### config.mk
export PLATFORM = ihp-sg13g2
export DESIGN_NAME = decode_stage
export DESIGN_NICKNAME = d
export VERILOG_FILES = /design/src/rtl/decode_stage_pkg.sv /design/src/rtl/decode_queue.sv /design/src/rtl/static_decoder.sv /design/src/rtl/decode_stage.sv
export SDC_FILE = /design/constraint.sdc
export NUM_CORES = 1
export LEC_CHECK = 0
export ABC_AREA = 0
export BUFFER_PORTS_ARGS = -buffer_cell sg13g2_buf_1
export CAP_MARGIN = 15
export CORE_ASPECT_RATIO = 0.6
export CORE_MARGIN = 25
export CORE_UTILIZATION = 55
export DETAILED_ROUTE_END_ITERATION = 8
export PLACE_DENSITY = 0.78
export SETUP_SLACK_MARGIN = 0.05
export SLEW_MARGIN = 40
export SYNTH_ARGS = -nofsm -noshare
export SYNTH_HDL_FRONTEND = slang
export SYNTH_SLANG_ARGS = --single-unit
### constraint.sdc
create_clock -name clk_i -period 3.9 [get_ports clk_i]
set_clock_uncertainty 0.05 [all_clocks]
set_input_delay 0.78 -clock clk_i [delete_from_list [all_inputs] [get_ports clk_i]]
set_output_delay 0.78 -clock clk_i [all_outputs]
set_load 0.03 [all_outputs]
### src/rtl/decode_stage_pkg.sv
// Shared decode types: decoded-instruction record, operation classes and the
// serialisation predicate used when forming issue groups.
package decode_stage_pkg;

    localparam int XLEN         = 32;
    localparam int FETCH_WIDTH  = 2;
    localparam int DECODE_WIDTH = 2;
    localparam int IQ_DEPTH     = 8;

    typedef enum logic [4:0] {
        ILLEGAL, LUI, AUIPC, JAL, JALR, BRANCH, LOAD, STORE, ALU_IMM, ALU,
        FENCE, FENCE_I, SFENCE_VMA, ECALL, EBREAK, MRET, SRET, WFI,
        CSR_READ, CSR_RW
    } op_t;

    typedef struct packed {
        logic            valid;
        op_t             op;
        logic [XLEN-1:0] pc;
        logic [4:0]      rd;
        logic [4:0]      rs1;
        logic [4:0]      rs2;
        logic [2:0]      funct3;
        logic [31:0]     imm;
    } si_t;

    typedef struct packed {
        logic [DECODE_WIDTH-1:0] valid;
        si_t [DECODE_WIDTH-1:0]  si;
    } decode_group_t;

    function automatic logic is_serializing(input si_t si);
        return si.op inside {FENCE, FENCE_I, SFENCE_VMA, ECALL, EBREAK,
                             MRET, SRET, WFI, CSR_READ, CSR_RW};
    endfunction

endpackage

### src/rtl/decode_queue.sv
// In-order circular buffer: up to WR_WIDTH contiguous writes and RD_WIDTH
// combinational head reads per cycle, with an occupancy count.
module decode_queue #(
    parameter  int DEPTH    = 8,
    parameter  int WR_WIDTH = 2,
    parameter  int RD_WIDTH = 2,
    parameter  int ENTRY_W  = 64,
    localparam int PTR_W    = $clog2(DEPTH),
    localparam int CNT_W    = $clog2(DEPTH + 1)
) (
    input  logic                             clk_i,
    input  logic                             rst_i,
    input  logic                             flush_i,
    input  logic                             wr_en,
    input  logic [WR_WIDTH-1:0]              wr_mask,
    input  logic [WR_WIDTH-1:0][ENTRY_W-1:0] wr_data,
    input  logic [CNT_W-1:0]                 rd_num,
    output logic [RD_WIDTH-1:0][ENTRY_W-1:0] rd_data,
    output logic [CNT_W-1:0]                 count
);
    logic [ENTRY_W-1:0] mem [DEPTH];
    logic [PTR_W-1:0]   head_reg;
    logic [PTR_W-1:0]   tail_reg;
    logic [CNT_W-1:0]   count_reg;
    logic [CNT_W-1:0]   enq_num;

    always_comb begin
        enq_num = '0;
        for (int i = 0; i < WR_WIDTH; i++) begin
            if (wr_en && wr_mask[i]) enq_num = enq_num + CNT_W'(1);
        end
    end

    always_ff @(posedge clk_i or posedge rst_i) begin
        if (rst_i) begin
            head_reg  <= '0;
            tail_reg  <= '0;
            count_reg <= '0;
        end else if (flush_i) begin
            head_reg  <= '0;
            tail_reg  <= '0;
            count_reg <= '0;
        end else begin
            head_reg  <= head_reg + PTR_W'(rd_num);
            tail_reg  <= tail_reg + PTR_W'(enq_num);
            count_reg <= count_reg + enq_num - rd_num;
        end
    end

    // The mask is contiguous, so slot i always lands at tail + i.
    always_ff @(posedge clk_i) begin
        if (wr_en && !flush_i) begin
            for (int i = 0; i < WR_WIDTH; i++) begin
                if (wr_mask[i]) mem[tail_reg + PTR_W'(i)] <= wr_data[i];
            end
        end
    end

    for (genvar gi = 0; gi < RD_WIDTH; gi++) begin : g_rd
        assign rd_data[gi] = mem[head_reg + PTR_W'(gi)];
    end

    assign count = count_reg;

    a_count_bound: assert property (@(posedge clk_i) disable iff (rst_i)
        count_reg <= CNT_W'(DEPTH));
    a_no_underflow: assert property (@(posedge clk_i) disable iff (rst_i)
        rd_num <= count_reg);

endmodule

### src/rtl/static_decoder.sv
// Purely combinational RV32I/Zicsr/privileged decoder for one instruction word.
module static_decoder
    import decode_stage_pkg::*;
(
    input  logic [31:0]     inst,
    input  logic [XLEN-1:0] pc,
    output si_t             si
);
    logic [6:0] opcode;
    logic [2:0] f3;
    logic [6:0] f7;
    logic [4:0] rd;
    logic [4:0] rs1;

    assign opcode = inst[6:0];
    assign f3     = inst[14:12];
    assign f7     = inst[31:25];
    assign rd     = inst[11:7];
    assign rs1    = inst[19:15];

    always_comb begin
        si        = '0;
        si.pc     = pc;
        si.rd     = rd;
        si.rs1    = rs1;
        si.rs2    = inst[24:20];
        si.funct3 = f3;
        si.op     = ILLEGAL;
        si.imm    = {{20{inst[31]}}, inst[31:20]};
        case (opcode)
            7'b0110111: begin si.op = LUI;   si.imm = {inst[31:12], 12'b0}; end
            7'b0010111: begin si.op = AUIPC; si.imm = {inst[31:12], 12'b0}; end
            7'b1101111: begin
                si.op  = JAL;
                si.imm = {{12{inst[31]}}, inst[19:12], inst[20], inst[30:21], 1'b0};
            end
            7'b1100111: if (f3 == 3'b000) si.op = JALR;
            7'b1100011: if (f3 != 3'b010 && f3 != 3'b011) begin
                si.op  = BRANCH;
                si.imm = {{20{inst[31]}}, inst[7], inst[30:25], inst[11:8], 1'b0};
            end
            7'b0000011: if (f3 != 3'b011 && f3 != 3'b110 && f3 != 3'b111) si.op = LOAD;
            7'b0100011: if (f3 <= 3'b010) begin
                si.op  = STORE;
                si.imm = {{20{inst[31]}}, inst[31:25], inst[11:7]};
            end
            7'b0010011: si.op = ALU_IMM;
            7'b0110011: if (f7 == 7'b0000000 || f7 == 7'b0100000) si.op = ALU;
            7'b0001111: begin
                if (f3 == 3'b000)      si.op = FENCE;
                else if (f3 == 3'b001) si.op = FENCE_I;
            end
            7'b1110011: begin
                if (f3 == 3'b000) begin
                    if (inst == 32'h0000_0073)                  si.op = ECALL;
                    else if (inst == 32'h0010_0073)             si.op = EBREAK;
                    else if (inst == 32'h3020_0073)             si.op = MRET;
                    else if (inst == 32'h1020_0073)             si.op = SRET;
                    else if (inst == 32'h1050_0073)             si.op = WFI;
                    else if (f7 == 7'b0001001 && rd == 5'd0)    si.op = SFENCE_VMA;
                end else if (f3 != 3'b100) begin
                    // set/clear forms with a zero source never modify the CSR
                    si.op  = (f3[1] && rs1 == 5'd0) ? CSR_READ : CSR_RW;
                    si.imm = {20'b0, inst[31:20]};
                end
            end
            default: ;
        endcase
        si.valid = (si.op != ILLEGAL);
    end

endmodule

### src/rtl/decode_stage.sv
// Multi-lane decode stage: queues fetch packets, decodes the head entries and
// registers an in-order issue group for rename, serialising system instructions.
module decode_stage
    import decode_stage_pkg::*;
#(
    parameter int FETCH_WIDTH  = decode_stage_pkg::FETCH_WIDTH,
    parameter int DECODE_WIDTH = decode_stage_pkg::DECODE_WIDTH,
    parameter int DEPTH        = decode_stage_pkg::IQ_DEPTH
) (
    input  logic                              clk_i,
    input  logic                              rst_i,
    input  logic                              flush_i,
    input  logic                              fetch_valid_i,
    output logic                              fetch_ready_o,
    input  logic [FETCH_WIDTH-1:0]            fetch_mask_i,
    input  logic [FETCH_WIDTH-1:0][XLEN-1:0]  fetch_pc_i,
    input  logic [FETCH_WIDTH-1:0][31:0]      fetch_data_i,
    output logic [DECODE_WIDTH-1:0]           dec_valid_o,
    output si_t [DECODE_WIDTH-1:0]            dec_si_o,
    input  logic                              dec_ready_i,
    output logic                              empty_o
);
    localparam int CNT_W   = $clog2(DEPTH + 1);
    localparam int ENTRY_W = XLEN + 32;

    logic [CNT_W-1:0]                      count;
    logic [FETCH_WIDTH-1:0][ENTRY_W-1:0]   wr_entry;
    logic [DECODE_WIDTH-1:0][ENTRY_W-1:0]  head_entry;
    si_t [DECODE_WIDTH-1:0]                lane_si;
    logic [DECODE_WIDTH-1:0]               grp_valid;
    logic [CNT_W-1:0]                      grp_size;
    logic [CNT_W-1:0]                      pop_num;
    logic                                  grp_stop;
    logic                                  out_load;

    // Based on registered count only, so dec_ready_i never reaches fetch_ready_o.
    assign fetch_ready_o = ({1'b0, count} + (CNT_W + 1)'(FETCH_WIDTH)) <= (CNT_W + 1)'(DEPTH);

    for (genvar gi = 0; gi < FETCH_WIDTH; gi++) begin : g_wr
        assign wr_entry[gi] = {fetch_pc_i[gi], fetch_data_i[gi]};
    end

    decode_queue #(
        .DEPTH    (DEPTH),
        .WR_WIDTH (FETCH_WIDTH),
        .RD_WIDTH (DECODE_WIDTH),
        .ENTRY_W  (ENTRY_W)
    ) u_queue (
        .clk_i    (clk_i),
        .rst_i    (rst_i),
        .flush_i  (flush_i),
        .wr_en    (fetch_valid_i && fetch_ready_o),
        .wr_mask  (fetch_mask_i),
        .wr_data  (wr_entry),
        .rd_num   (pop_num),
        .rd_data  (head_entry),
        .count    (count)
    );

    for (genvar gi = 0; gi < DECODE_WIDTH; gi++) begin : g_lane
        static_decoder u_dec (
            .inst (head_entry[gi][31:0]),
            .pc   (head_entry[gi][ENTRY_W-1:32]),
            .si   (lane_si[gi])
        );
    end

    always_comb begin
        grp_valid = '0;
        grp_size  = '0;
        grp_stop  = 1'b0;
        for (int i = 0; i < DECODE_WIDTH; i++) begin
            if (!grp_stop && i < int'(count)) begin
                if (i > 0 && is_serializing(lane_si[i])) begin
                    grp_stop = 1'b1;
                end else begin
                    grp_valid[i] = 1'b1;
                    grp_size     = grp_size + CNT_W'(1);
                    if (!lane_si[i].valid || is_serializing(lane_si[i])) grp_stop = 1'b1;
                end
            end else begin
                grp_stop = 1'b1;
            end
        end
    end

    assign out_load = !(|dec_valid_o) || dec_ready_i;
    assign pop_num  = out_load ? grp_size : '0;

    always_ff @(posedge clk_i or posedge rst_i) begin
        if (rst_i) begin
            dec_valid_o <= '0;
            dec_si_o    <= '0;
        end else if (flush_i) begin
            dec_valid_o <= '0;
            dec_si_o    <= '0;
        end else if (out_load) begin
            dec_valid_o <= grp_valid;
            for (int i = 0; i < DECODE_WIDTH; i++) begin
                dec_si_o[i] <= grp_valid[i] ? lane_si[i] : '0;
            end
        end
    end

    assign empty_o = (count == '0) && !(|dec_valid_o);

    a_mask_contig: assert property (@(posedge clk_i) disable iff (rst_i)
        fetch_valid_i |-> ((fetch_mask_i & FETCH_WIDTH'(fetch_mask_i + 1'b1)) == '0));
    a_out_stable: assert property (@(posedge clk_i) disable iff (rst_i)
        (|dec_valid_o && !dec_ready_i && !flush_i) |=> $stable(dec_si_o));

endmodule
==> flow_summary.rst, run 1 <==
.. list-table::
   :header-rows: 1

   * - Metric
     - Value
   * - Main area contributors after synthesis
     - sg13g2_dfrbpq_1 44%, sg13g2_mux4_1 11%, sg13g2_a21oi_1 10%
   * - Fin Hold WS
     - 0.231 ns
   * - Post-synth top area share
     - 0.441
   * - Vias per cell
     - 6.71
   * - Cell count of the worst hold path
     - 2
   * - Violations in the final reports
     - max-fanout violations
   * - Worst reg-to-reg setup slack
     - 0.22 ns
   * - Max rail drop VDD
     - 10900 uV
   * - Number of buffers added by the clock tree synthesis step
     - 105
   * - TritonCTS clock tree
     - done
   * - H-tree depth
     - 4
   * - Number of buffers between clock root and the deepest sink
     - 3
   * - Setup repair after global routing missed its margin
     - no
   * - Worst Max-Slew Pin Slew
     - 0.767 ns
   * - Syn-to-layout area delta
     - 13.3%
   * - Total overflow reported by the global router
     - 0
   * - FF+latch count, synth
     - 699
   * - Die Y
     - 341 um
   * - Post-synth top area cell
     - sg13g2_dfrbpq_1
   * - Max Slew Vio Count
     - 0
   * - Combined area of all synthesized cells
     - 77700 sq um
   * - Critical path class
     - flop to flop
   * - Die width
     - 535 um
   * - Part of the Yosys area used for sequential elements
     - 0.441
   * - Layout Cells excl Fill
     - 5699
   * - All-layer global routing usage
     - 0.142
   * - Max Cap Viol
     - 0
   * - Core Box Area
     - 139000 sq um
   * - Largest net degree at the start of global routing
     - 17
   * - Total routed wirelength
     - 206000 um
   * - Estimated wirelength of the detail-placed design
     - 164000 um
   * - F_max
     - 0.271 GHz
   * - Cell at the root of the clock tree
     - sg13g2_buf_16
   * - Data arrival time of the critical path
     - 3.88 ns
   * - Cell count of the worst reg-to-reg path
     - 17
   * - Number of max-fanout violations in the final report
     - 1
   * - Net count of the finished layout
     - 5827
   * - Hold violation count in the final report
     - 0
   * - Count of warnings emitted by yosys
     - 1
   * - DRC violation total after the first TritonRoute iteration
     - 3092
   * - Cell-by-cell listing of the critical path
     - buf_4 > buf_1 > buf_1 > mux4_1 > and2_1 > a21oi_2 > and3_1 > nand3_1 > nor3_2 > and4_1 > nor3_2 > a221oi_1 > buf_1 > buf_1 > nand3_1 > nor3_1 > a21o_1
   * - Average cell area after synthesis
     - 16.4 sq um
   * - Number of antenna violations at the first check in global routing
     - 2
   * - Path type of the worst min-delay path
     - flop to flop
   * - Fraction of layout instances using a drive strength above 1
     - 0.0368
   * - Longest individual stage delay on the worst path
     - 0.32 ns
   * - Routed length per instance
     - 36.2 um
   * - Cell count after placement
     - 5582
   * - Number of fill cells
     - 6914
   * - Vias
     - 38200
   * - Worst path bufs/invs
     - 5
   * - Source of the worst register-to-register timing path
     - u_queue.head_reg[0]
   * - Static power due to leakage
     - 3720 nW
   * - Crit path required time
     - 4.10 ns
   * - Clock latency at the later pin of the worst-skew pair
     - 0.38 ns
   * - Number of sinks driven by the clock tree
     - 699
   * - Row Count
     - 76
   * - Total number of cells along the worst setup path
     - 17
   * - Run status
     - complete, but fails checks
   * - Total negative setup slack
     - 0 ns
   * - Crit path max-delay cell type
     - sg13g2_dfrbpq_1
   * - Category of the worst setup path capture point
     - flop
   * - Clock period minus final worst setup slack
     - 3.68 ns
   * - Final Worst Setup Slack
     - 0.216 ns
   * - Setup slack at placement
     - 0.345 ns
   * - Port Buffers
     - 313
   * - Setup crit start kind
     - flop
   * - Via count of the first global-routing pass
     - 37800
   * - Global placement routability congestion
     - 0.563
   * - Hold bufs inserted after CTS
     - 0
   * - Setup violators final
     - 0
   * - Clk slew on worst S/H paths
     - 0.03 ns
   * - Gate family responsible for the most delay along the worst path
     - simple AND/OR/NAND/NOR gates
   * - Multi-input combinational cell area
     - 36900 sq um
   * - Top fanout value on the critical path
     - 8
   * - DR DRC count
     - 0
   * - Worst R2R End
     - dec_si_o[98]
   * - Worst rel slew slack
     - 0.694
   * - Total power per unit cell area
     - 313 nW/um^2
   * - Cell count after synthesis
     - 4740
   * - Worst Hold Endpoint
     - dec_si_o[71]
   * - Total number of tap cells
     - 0
   * - Total die area
     - 183000 sq um
   * - Global-route wire length before repair
     - 302000 um
   * - Register area
     - 34200 sq um
   * - Diode count
     - 0
   * - Most common cell type on the critical path
     - sg13g2_buf_1
   * - Number of top-level pins
     - 315
   * - First-pass DRT Iterations
     - 5
   * - DRT antenna net count
     - 0
   * - Effective utilization at floorplan
     - 0.558
   * - Post-route clock period utilization
     - 0.945
   * - Hold path start
     - dec_si_o[71]
   * - Count of unique library cells instantiated by Yosys
     - 40
   * - Flip-flop count of the largest register, all copies and words added
     - 512
==> what timing repair did <==
| item | 4_1_cts | 5_1_grt |
|---|---|---|
| gates resized for setup | 0 | 1 |
| setup endpoints to repair | 0 | 18 |
| setup buffers | 0 | 3 |
==> cell usage after synthesis <==
library cell and n:
sg13g2_and2_1 179, sg13g2_nand3_1 43, sg13g2_buf_2 30, sg13g2_nor4_1 12, sg13g2_mux4_1 225, sg13g2_nor2b_1 366
sg13g2_a21oi_2 2, sg13g2_tiehi 1, sg13g2_mux2_1 117, sg13g2_nand2_1 281, sg13g2_buf_16 16, sg13g2_nor2b_2 3
sg13g2_nor4_2 3, sg13g2_buf_8 28, sg13g2_inv_1 174, sg13g2_o21ai_1 295, sg13g2_nor3_1 43, sg13g2_or2_1 32
sg13g2_a22oi_1 166, sg13g2_dfrbpq_1 699, sg13g2_buf_4 21, sg13g2_nor2_2 5, sg13g2_a221oi_1 22, sg13g2_nand2b_1 45
sg13g2_or3_1 17, sg13g2_tielo 1, sg13g2_a21o_1 27, sg13g2_and3_1 19, sg13g2_nand3b_1 18, sg13g2_and4_1 4
sg13g2_buf_1 495, sg13g2_nand2_2 1, sg13g2_inv_4 1, sg13g2_nor2_1 436, sg13g2_xnor2_1 8, sg13g2_or4_1 6
sg13g2_a21oi_1 885, sg13g2_nand4_1 7, sg13g2_nor3_2 6, sg13g2_inv_2 1
==> per-stage QoR <==
stage | power (W) | utilization | cell area [sq um]
3_5_place_dp | 0.0209 | 0.595 | 82800
5_1_grt | 0.0284 | 0.632 | 88100
6_report | 0.0276 | 0.632 | 88100
4_1_cts | 0.0273 | 0.632 | 88000
3_3_place_gp | 0.0206 | 0.595 | 82800
2_1_floorplan | 0.0188 | - | 81400
==> cell usage in the layout (no fill, tap or decap), types with 173 or more instances in the layout <==
cell	synthesis	layout
sg13g2_nor2_1	436	436
sg13g2_mux4_1	225	225
sg13g2_inv_1	174	173
sg13g2_and2_1	179	178
sg13g2_nor2b_1	366	366
sg13g2_a21oi_1	885	885
sg13g2_buf_1	495	852
sg13g2_nand2_1	281	281
sg13g2_o21ai_1	295	295
sg13g2_dfrbpq_1	699	699
sg13g2_tiehi	1	512
==> worst min-delay path: cells and delay by family, from the launching register on <==
| kind | cells | cell delay [ns] |
|---|---|---|
| DFF | 1 | 0.17 |
| and+or+nand+nor | 1 | 0.04 |
| AOI/OAI and AO/OA | 1 | 0.04 |
==> area by class of cell <==
class                   instances  area share
repair buffers                924      0.0795
tie cells                     513      0.0423
flip-flops and latches        699       0.389
inverters                     176      0.0110
multi-input cells            3273       0.420
clock buffers                 114      0.0587
==> where the power goes <==
group	switching [W]	internal, W
logic	0.00432	0.00344
clock network	0.00226	0.00424
registers	0.00108	0.0122
total	0.00766	0.0199
==> cell families after synthesis <==
group,synth area share
and+or+nand+nor,0.166
DFF,0.441
buffers and inverters,0.0839
muxes,0.138
AOI/OAI and AO/OA,0.170
xor gates and xnor gates,0.00149
other,0.000187
==> metal layers <==
layer	part of all wire	routed length [um]	vias to the layer above	GRT usage
Metal5	0.011	2270	-	0.00362
Metal4	0.050	10200	130	0.00616
Metal3	0.50	103000	1614	0.260
Metal2	0.44	90800	18000	0.300
Metal1	-	-	18500	-
==> how the worst max path moves through the flow <==
stage / to / startpoint / slack, ns
2_1_floorplan: dec_si_o[0] / rst_i / 1.25
3_3_place_gp: dec_si_o[122] / u_queue.head_reg[1] / 0.47
3_5_place_dp: dec_si_o[98] / u_queue.head_reg[1] / 0.34
4_1_cts: dec_si_o[98] / u_queue.head_reg[0] / 0.35
5_1_grt: dec_si_o[98] / u_queue.head_reg[0] / 0.06
6_report: dec_si_o[98] / u_queue.head_reg[0] / 0.22
(Power assumes the default switching activity.)
==> inputs of run 2 (changes only) <==
--- a/config.mk
+++ b/config.mk
@@ -5,7 +5,7 @@
 export SDC_FILE = /design/constraint.sdc
 export NUM_CORES = 1
 export LEC_CHECK = 0
-export ABC_AREA = 0
+export ABC_AREA = 1
 export BUFFER_PORTS_ARGS = -buffer_cell sg13g2_buf_1
 export CAP_MARGIN = 15
 export CORE_ASPECT_RATIO = 0.6
==> flow_summary.rst, run 2 <==
.. list-table::
   :header-rows: 1

   * - Metric
     - Value
   * - Switching Power
     - 0.0108 W (was 0.00766 W)
   * - Cell-by-cell listing of the critical path
     - buf_1 > nand2_2 > buf_1 > o21ai_1 > nor3_1 > nor2_2 > inv_1 > nand3_1 > nor2_1 > nand3_1 > nand2_2 > nor2_1 > nand2_1 > nor2_1 > nor2b_2 > nand3_1 > nor2_2 > inv_4 > buf_1 > a21o_1 > a21oi_1 > a21o_1 (was buf_4 > buf_1 > buf_1 > mux4_1 > and2_1 > a21oi_2 > and3_1 > nand3_1 > nor3_2 > and4_1 > nor3_2 > a221oi_1 > buf_1 > buf_1 > nand3_1 > nor3_1 > a21o_1)
   * - Max Slew Vio Count
     - 0 (unchanged)
   * - Number of antenna violations at the first check in global routing
     - 3 (was 2)
   * - Most numerous cell in the Yosys netlist
     - sg13g2_o21ai_1 (was sg13g2_a21oi_1)
   * - Layout Cells excl Fill
     - 6758 (was 5699)
   * - Crit path max-delay cell type
     - sg13g2_o21ai_1 (was sg13g2_dfrbpq_1)
   * - TritonCTS clock tree
     - done (unchanged)
   * - DRC violation total after the first TritonRoute iteration
     - 4200 (was 3092)
   * - Total die area
     - 182000 sq um (was 183000 sq um)
   * - Part of the power in combinational logic
     - 0.334 (was 0.282)
   * - Max Cap Viol
     - 0 (unchanged)
   * - Final core utilization
     - 0.634 (was 0.632)
   * - Worst Max-Slew Pin Slew
     - 0.650 ns (was 0.767 ns)
   * - FF+latch count, synth
     - 699 (unchanged)
   * - Clk pwr share
     - 0.210 (was 0.236)
   * - Setup crit start kind
     - flop (unchanged)
   * - Routed length per instance
     - 35.1 um (was 36.2 um)
   * - Largest net degree at the start of global routing
     - 17 (unchanged)
   * - Longest individual stage delay on the worst path
     - 0.29 ns (was 0.32 ns)
   * - Seq pwr share
     - 0.456 (was 0.482)
   * - Most frequent standard cell in the layout excluding fill and tap cells
     - sg13g2_o21ai_1 (was sg13g2_a21oi_1)
   * - Total overflow reported by the global router
     - 0 (unchanged)
   * - Clock latency at the later pin of the worst-skew pair
     - 0.35 ns (was 0.38 ns)
   * - Number of buffers between clock root and the deepest sink
     - 3 (unchanged)
   * - Estimated wirelength of the detail-placed design
     - 188000 um (was 164000 um)
   * - H-tree depth
     - 4 (unchanged)
   * - Post-synth top area share
     - 0.442 (was 0.441)
   * - Part of the Yosys area used for sequential elements
     - 0.442 (was 0.441)
   * - Fraction of layout instances using a drive strength above 1
     - 0.0476 (was 0.0368)
   * - Path type of the worst min-delay path
     - flop to flop (unchanged)
   * - Internal power contribution
     - 0.0203 W (was 0.0199 W)
   * - Number of top-level pins
     - 315 (unchanged)
   * - Vias per cell
     - 6.66 (was 6.71)
   * - Predominant post-synthesis flop cell
     - sg13g2_dfrbpq_1 (unchanged)
   * - Data arrival time of the critical path
     - 3.87 ns (was 3.88 ns)
   * - Gate family responsible for the most delay along the worst path
     - simple AND/OR/NAND/NOR gates (unchanged)
   * - Core Box Area
     - 139000 sq um (about the same)
   * - Run status
     - complete, but fails checks (unchanged)
   * - Net count of the finished layout
     - 6886 (was 5827)
   * - Category of the worst setup path capture point
     - flop (unchanged)
   * - Global-route wire length before repair
     - 343000 um (was 302000 um)
   * - Design area
     - 88200 sq um (was 88100 sq um)
   * - Port Buffers
     - 313 (unchanged)
   * - Hold violation count in the final report
     - 0 (unchanged)
   * - Clk slew on worst S/H paths
     - 0.03 ns (about the same)
   * - Placement Cell Area
     - 83000 sq um (was 82800 sq um)
   * - Top fanout value on the critical path
     - 8 (unchanged)
   * - Diode count
     - 0 (unchanged)
   * - Total number of tap cells
     - 0 (unchanged)
   * - Main area contributors after synthesis
     - sg13g2_dfrbpq_1 44%, sg13g2_o21ai_1 16%, sg13g2_nand2_1 7.1% (was sg13g2_dfrbpq_1 44%, sg13g2_mux4_1 11%, sg13g2_a21oi_1 10%)
   * - Count of warnings emitted by yosys
     - 1 (unchanged)
   * - Top library cells by usage in the layout, fill and taps aside
     - 1327 x sg13g2_o21ai_1, 904 x sg13g2_buf_1, 760 x sg13g2_nand2_1 (was 885 x sg13g2_a21oi_1, 852 x sg13g2_buf_1, 699 x sg13g2_dfrbpq_1)
   * - Via count of the first global-routing pass
     - 43100 (was 37800)
   * - Post-synth top area cell
     - sg13g2_dfrbpq_1 (unchanged)
   * - Flip-flop count of the largest register, all copies and words added
     - 512 (unchanged)
   * - Post-route clock period utilization
     - 0.949 (was 0.945)
   * - Setup violators final
     - 0 (unchanged)
   * - Worst rel slew slack
     - 0.741 (was 0.694)
   * - Effective utilization at floorplan
     - 0.557 (was 0.558)
   * - Row Count
     - 76 (unchanged)
   * - Global placement routability congestion
     - 0.567 (was 0.563)
   * - Count of unique library cells instantiated by Yosys
     - 39 (was 40)
   * - Total power per unit cell area
     - 353 nW/um^2 (was 313 nW/um^2)
   * - Number of buffers added by the clock tree synthesis step
     - 105 (unchanged)
   * - Vias
     - 45000 (was 38200)
   * - Cell count after synthesis
     - 5702 (was 4740)
   * - Setup repair after global routing missed its margin
     - no (unchanged)
   * - Share of total power consumed by net switching
     - 0.347 (was 0.278)
   * - First-pass DRT Iterations
     - 5 (unchanged)
   * - Critical path class
     - flop to flop (unchanged)
   * - Die Y
     - 341 um (about the same)
   * - Synth cell count leaders
     - 1327 x sg13g2_o21ai_1, 761 x sg13g2_nand2_1, 699 x sg13g2_dfrbpq_1 (was 885 x sg13g2_a21oi_1, 699 x sg13g2_dfrbpq_1, 495 x sg13g2_buf_1)
   * - Average cell area after synthesis
     - 13.6 sq um (was 16.4 sq um)
   * - Clock period minus final worst setup slack
     - 3.70 ns (was 3.68 ns)
   * - Violations in the final reports
     - max-fanout violations (unchanged)
   * - All-layer global routing usage
     - 0.162 (was 0.142)
   * - Total negative setup slack
     - 0 ns (unchanged)
   * - Combined area of all synthesized cells
     - 77500 sq um (was 77700 sq um)
   * - F_max
     - 0.270 GHz (was 0.271 GHz)
   * - Syn-to-layout area delta
     - 13.9% (was 13.3%)
   * - Worst path bufs/invs
     - 5 (unchanged)
   * - Die width
     - 534 um (was 535 um)
   * - DRT antenna net count
     - 0 (unchanged)
   * - Crit path required time
     - 4.07 ns (was 4.10 ns)
   * - Static power due to leakage
     - 3630 nW (was 3720 nW)
   * - Worst reg-to-reg setup slack
     - 0.20 ns (was 0.22 ns)
   * - Total routed wirelength
     - 237000 um (was 206000 um)
   * - Cell count after placement
     - 6642 (was 5582)
   * - Max rail drop VDD
     - 16300 uV (was 10900 uV)
   * - Number of sinks driven by the clock tree
     - 699 (unchanged)
   * - Cell at the root of the clock tree
     - sg13g2_buf_16 (unchanged)
   * - Number of max-fanout violations in the final report
     - 1 (unchanged)
   * - DR DRC count
     - 0 (unchanged)
[run 2: cell types whose count changed in the layout (fill, tap and decap cells not counted), sizes merged, moves of 131 or more]
cell / before / now
a21o: 27 / 158
mux4: 225 / 0
o21ai: 295 / 1327
inv: 176 / 631
nor2b: 369 / 29
a21oi: 887 / 189
and2: 179 / 8
nand3: 43 / 285
nand2: 282 / 813
[run 2: through the flow]
step	worst slack [ns]	total power [W]	hold WS, ns
after CTS	0.151	0.0306	0.238
final	0.199	0.0311	0.238
after global routing	0.0491	0.0322	0.249
after detailed placement	0.138	0.0241	0.230
after floorplan	1.25	0.0208	0.228
after global placement	0.239	0.0238	0.227
[run 2: what timing repair did]
item / CTS / global route
setup buffers: 0 / 2
resized for setup: 0 / 11
hold buffers: 0 / 0
endpoints found under the setup margin: 0 / 51
[run 2: logic make-up (layout without fill, tap and decap cells)]
kind of cell	after synthesis	after routing	share of synthesized area
XOR/XNOR	2	2	0.000375
AND/OR/NAND/NOR	1883	1883	0.196
buffers and inverters	1173	1718	0.117
flip-flops	699	699	0.442
multiplexers	16	16	0.00375
AO/OA/AOI/OAI	1927	1927	0.241
other	2	513	0.000187
[run 2: cell type report]
| class | instances | area, sq um |
|---|---|---|
| tie | 513 | 3720 |
| sequential | 699 | 34200 |
| timing repair buffer | 973 | 7330 |
| inverter | 631 | 3570 |
| clock buffer | 114 | 5170 |
| fill | 7391 | 50800 |
| multi-input combinational | 3828 | 34200 |
[run 2: path summary, 6_finish.rpt]
path,from,cells after the start,end
max in group asynchronous,rst_i,7,dec_si_o[23]
setup reg to reg,u_queue.head_reg[1],22,dec_si_o[154]
hold reg to reg,dec_si_o[158],2,dec_si_o[158]
min in group asynchronous,rst_i,3,dec_si_o[54]
hold / removal,dec_si_o[158],2,dec_si_o[158]
setup / recovery,u_queue.head_reg[1],22,dec_si_o[154]
[run 2: per-layer routing]
| metal | vias up | GRT usage | routed length, um | share of wire |
|---|---|---|---|---|
| Metal5 | - | 0.00208 | 2060 | 0.0087 |
| Metal4 | 190 | 0.0116 | 20000 | 0.084 |
| Metal3 | 2926 | 0.300 | 119000 | 0.50 |
| Metal2 | 20800 | 0.339 | 96200 | 0.41 |
| Metal1 | 21100 | - | - | - |
[run 2: power groups by stage]
| stage | Sequential (W) | Combinational (W) | Clock, W |
|---|---|---|---|
| after floorplan | 0.0143 | 0.00657 | 0 |
| after global placement | 0.0141 | 0.00968 | 0 |
| after detailed placement | 0.0142 | 0.00989 | 0 |
| after CTS | 0.0141 | 0.00998 | 0.00649 |
| after global routing | 0.0143 | 0.0111 | 0.00675 |
| final | 0.0142 | 0.0104 | 0.00655 |
[run 2: worst min-delay path: stages (launching register included)]
cell and delay [ns]:
sg13g2_dfrbpq_1 0.17, sg13g2_nand2_1 0.04, sg13g2_o21ai_1 0.04
==> inputs of run 3 (changes only) <==
--- a/config.mk
+++ b/config.mk
@@ -12,9 +12,10 @@
 export CORE_MARGIN = 25
 export CORE_UTILIZATION = 55
 export DETAILED_ROUTE_END_ITERATION = 8
-export PLACE_DENSITY = 0.78
+export PLACE_DENSITY = 0.79
 export SETUP_SLACK_MARGIN = 0.05
 export SLEW_MARGIN = 40
 export SYNTH_ARGS = -nofsm -noshare
 export SYNTH_HDL_FRONTEND = slang
+export SYNTH_HIERARCHICAL = 1
 export SYNTH_SLANG_ARGS = --single-unit
==> flow_summary.rst, run 3 <==
.. list-table::
   :header-rows: 1

   * - Metric
     - Value
   * - Violations in the final reports
     - max-fanout violations (unchanged)
   * - Cell at the root of the clock tree
     - sg13g2_buf_16 (unchanged)
   * - Fraction of layout instances using a drive strength above 1
     - 0.0422 (was 0.0476)
   * - Part of the power in combinational logic
     - 0.325 (was 0.334)
   * - Number of buffers added by the clock tree synthesis step
     - 105 (unchanged)
   * - Path type of the worst min-delay path
     - flop to flop (unchanged)
   * - Final Worst Setup Slack
     - 0.0880 ns (was 0.199 ns)
   * - Setup violators final
     - 0 (unchanged)
   * - Vias
     - 42400 (was 45000)
   * - Clk slew on worst S/H paths
     - 0.03 ns (about the same)
   * - Wire length on Metal3
     - 116000 um (was 119000 um)
   * - Die width
     - 531 um (was 534 um)
   * - All-layer global routing usage
     - 0.154 (was 0.162)
   * - Internal power contribution
     - 0.0201 W (was 0.0203 W)
   * - Critical path class
     - flop to flop (unchanged)
   * - Data arrival time of the critical path
     - 3.99 ns (was 3.87 ns)
   * - Most common cell type on the critical path
     - sg13g2_nand2_1
   * - Share of total power consumed by net switching
     - 0.339 (was 0.347)
   * - Largest net degree at the start of global routing
     - 17 (unchanged)
   * - Number of buffers between clock root and the deepest sink
     - 3 (unchanged)
   * - Vias per cell
     - 6.64 (was 6.66)
   * - Total power per unit cell area
     - 356 nW/um^2 (was 353 nW/um^2)
   * - Estimated wirelength of the detail-placed design
     - 177000 um (was 188000 um)
   * - Worst R2R End
     - u_queue/head_reg[2] (was dec_si_o[154])
   * - Source of the worst register-to-register timing path
     - u_queue/head_reg[0] (was u_queue.head_reg[1])
   * - Row Count
     - 75 (was 76)
   * - Wire length on Metal4
     - 14800 um (was 20000 um)
   * - Most frequent standard cell in the layout excluding fill and tap cells
     - sg13g2_o21ai_1 (unchanged)
   * - First-pass DRT Iterations
     - 7 (was 5)
   * - Count of unique library cells instantiated by Yosys
     - 38 (was 39)
   * - Max rail drop VDD
     - 24700 uV (was 16300 uV)
   * - Worst reg-to-reg setup slack
     - 0.09 ns (was 0.20 ns)
   * - Run status
     - complete, but fails checks (unchanged)
   * - Net count of the finished layout
     - 6506 (was 6886)
   * - Cell count of the worst reg-to-reg path
     - 30 (was 22)
   * - Clk pwr share
     - 0.213 (was 0.210)
   * - Flip-flop count of the largest register, all copies and words added
     - 512 (unchanged)
   * - Post-synth top area share
     - 0.450 (was 0.442)
   * - Hold violation count in the final report
     - 0 (unchanged)
   * - Crit path required time
     - 4.08 ns (was 4.07 ns)
   * - Average cell area after synthesis
     - 14.2 sq um (was 13.6 sq um)
   * - Crit path max-delay cell type
     - sg13g2_a22oi_1 (was sg13g2_o21ai_1)
   * - Switching Power
     - 0.0103 W (was 0.0108 W)
   * - H-tree depth
     - 4 (unchanged)
   * - Top library cells by usage in the layout, fill and taps aside
     - 974 x sg13g2_o21ai_1, 951 x sg13g2_buf_1, 700 x sg13g2_dfrbpq_1 (was 1327 x sg13g2_o21ai_1, 904 x sg13g2_buf_1, 760 x sg13g2_nand2_1)
   * - Global placement routability congestion
     - 0.598 (was 0.567)
   * - Synth cell count leaders
     - 974 x sg13g2_o21ai_1, 700 x sg13g2_dfrbpq_1, 619 x sg13g2_nand2_1 (was 1327 x sg13g2_o21ai_1, 761 x sg13g2_nand2_1, 699 x sg13g2_dfrbpq_1)
   * - Total routed wirelength
     - 221000 um (was 237000 um)
   * - Category of the worst setup path capture point
     - flop (unchanged)
   * - Worst setup startpoint
     - u_queue/head_reg[0] (was u_queue.head_reg[1])
   * - Routed length per instance
     - 34.6 um (was 35.1 um)
   * - Die Y
     - 338 um (was 341 um)
   * - Total die area
     - 180000 sq um (was 182000 sq um)
   * - Max Slew Vio Count
     - 0 (unchanged)
   * - Combined area of all synthesized cells
     - 76200 sq um (was 77500 sq um)
   * - Effective utilization at floorplan
     - 0.560 (was 0.557)
   * - Part of the Yosys area used for sequential elements
     - 0.450 (was 0.442)
   * - Total overflow reported by the global router
     - 0 (unchanged)
   * - Port Buffers
     - 314 (was 313)
   * - Setup crit start kind
     - flop (unchanged)
   * - Worst rel slew slack
     - 0.492 (was 0.741)
   * - Via count of the first global-routing pass
     - 41300 (was 43100)
   * - Worst Max-Slew Pin Slew
     - 1.27 ns (was 0.650 ns)
   * - Total routed wire length on the Metal2 layer
     - 85700 um (was 96200 um)
   * - Clock latency at the later pin of the worst-skew pair
     - 0.36 ns (was 0.35 ns)
   * - Total number of tap cells
     - 0 (unchanged)
   * - DR DRC count
     - 0 (unchanged)
   * - F_max
     - 0.262 GHz (was 0.270 GHz)
   * - Setup slack at placement
     - 0.000943 ns (was 0.138 ns)
   * - Cell count after synthesis
     - 5369 (was 5702)
   * - Static power due to leakage
     - 3630 nW (about the same)
   * - Hold bufs inserted after CTS
     - 0 (unchanged)
   * - Count of warnings emitted by yosys
     - 6 (was 1)
   * - Max Cap Viol
     - 0 (unchanged)
   * - Top fanout value on the critical path
     - 8 (unchanged)
   * - TritonCTS clock tree
     - done (unchanged)
   * - Syn-to-layout area delta
     - 12.4% (was 13.9%)
   * - DRT antenna net count
     - 0 (unchanged)
   * - Seq pwr share
     - 0.463 (was 0.456)
   * - Post-synth top area cell
     - sg13g2_dfrbpq_1 (unchanged)
   * - Core Box Area
     - 136000 sq um (was 139000 sq um)
   * - Main area contributors after synthesis
     - sg13g2_dfrbpq_1 45%, sg13g2_o21ai_1 12%, sg13g2_a22oi_1 6.1% (was sg13g2_dfrbpq_1 44%, sg13g2_o21ai_1 16%, sg13g2_nand2_1 7.1%)
   * - Post-route clock period utilization
     - 0.977 (was 0.949)
   * - Number of max-fanout violations in the final report
     - 1 (unchanged)
   * - DRC violation total after the first TritonRoute iteration
     - 3821 (was 4200)
   * - Final core utilization
     - 0.630 (was 0.634)
   * - Number of antenna violations at the first check in global routing
     - 0 (was 3)
   * - Clock period minus final worst setup slack
     - 3.81 ns (was 3.70 ns)
   * - Global-route wire length before repair
     - 318000 um (was 343000 um)
   * - Number of top-level pins
     - 315 (unchanged)
   * - Longest individual stage delay on the worst path
     - 0.34 ns (was 0.29 ns)
   * - Endpoint of the worst setup timing path
     - u_queue/head_reg[2] (was dec_si_o[154])
   * - FF+latch count, synth
     - 700 (was 699)
   * - Most numerous cell in the Yosys netlist
     - sg13g2_o21ai_1 (unchanged)
   * - Number of fill cells
     - 7048 (was 7391)
   * - Number of sinks driven by the clock tree
     - 700 (was 699)
   * - Predominant post-synthesis flop cell
     - sg13g2_dfrbpq_1 (unchanged)
-- run 3: cell count changes in the layout (fill, tap and decap cells not counted), sizes merged, moves of 58 or more --
cell / delta
o21ai: -353
a22oi: +208
nand2: -176
a21oi: +136
a21o: -134
a221oi: +113
nand3: -91
inv: -85
nor2: -58
-- run 3: worst max-delay path: cells and delay by family, from the launching register on --
family / cells / cell delay [ns]
flip-flops: 1 / 0.24
AND/OR/NAND/NOR: 15 / 1.31
AO/OA/AOI/OAI: 6 / 0.78
XOR/XNOR: 1 / 0.19
buffers and inverters: 8 / 1.09
-- run 3: how the worst min path moves through the flow --
stage	start	to	slack (ns)	cells after the start
6_report	dec_si_o[9]	dec_si_o[9]	0.24	2
5_1_grt	dec_si_o[43]	dec_si_o[43]	0.24	2
4_1_cts	dec_si_o[14]	dec_si_o[14]	0.24	2
3_5_place_dp	dec_si_o[14]	dec_si_o[14]	0.23	2
3_3_place_gp	dec_si_o[67]	dec_si_o[67]	0.23	2
2_1_floorplan	u_queue/mem[2][52]	u_queue/mem[2][52]	0.23	2
-- run 3: repair_timing --
action,CTS,global route
setup buffers,1,23
hold endpoints to repair,0,0
pin swaps,2,15
setup endpoints to repair,9,65
gates resized for setup,1,24
-- run 3: power groups by stage --
stage | clock, W | sequential, W | combinational, W
final | 0.00649 | 0.0141 | 0.00989
after global routing | 0.00671 | 0.0142 | 0.0106
after CTS | 0.00645 | 0.0140 | 0.00936
after detailed placement | 0 | 0.0141 | 0.00927
after global placement | 0 | 0.0140 | 0.00909
after floorplan | 0 | 0.0139 | 0.00626
-- run 3: cell type report --
cell class              instances  area (sq um)  share of cell area
clock buffers                 113          5130              0.0598
inverters                     545          3060              0.0357
tie cells                     516          3740              0.0437
diodes                          1          5.44           0.0000635
clock inverters                 1          10.9            0.000127
multi-input cells            3472         31600               0.368
repair buffers               1031          7930              0.0925
flip-flops and latches        700         34300               0.400
-- run 3: per-stage QoR --
step,power [W],TNS [ns],std cells,instance area (sq um),hold WS [ns]
after global placement,0.0231,0,6240,80200,0.228
after detailed placement,0.0234,0,6240,80200,0.230
after CTS,0.0298,0,6355,85400,0.238
final,0.0305,0,6379,85700,0.237
after global routing,0.0316,-0.0204,6378,85700,0.244
after floorplan,0.0201,0,5883,80000,0.227
-- run 3: logic make-up after synthesis --
| logic type | count (synthesis) | share of synthesized area |
|---|---|---|
| AO/OA/AOI/OAI | 1897 | 0.247 |
| XOR/XNOR | 8 | 0.00152 |
| buffers and inverters | 1195 | 0.137 |
| flip-flops | 700 | 0.450 |
| other | 2 | 0.000190 |
| AND/OR/NAND/NOR | 1567 | 0.164 |
-- run 3: metal layers --
layer	up-vias	GRT usage	share of wire
Metal4	241	0.00823	0.067
Metal5	-	0.00728	0.019
Metal1	20200	-	-
Metal3	2526	0.299	0.53
Metal2	19500	0.301	0.39
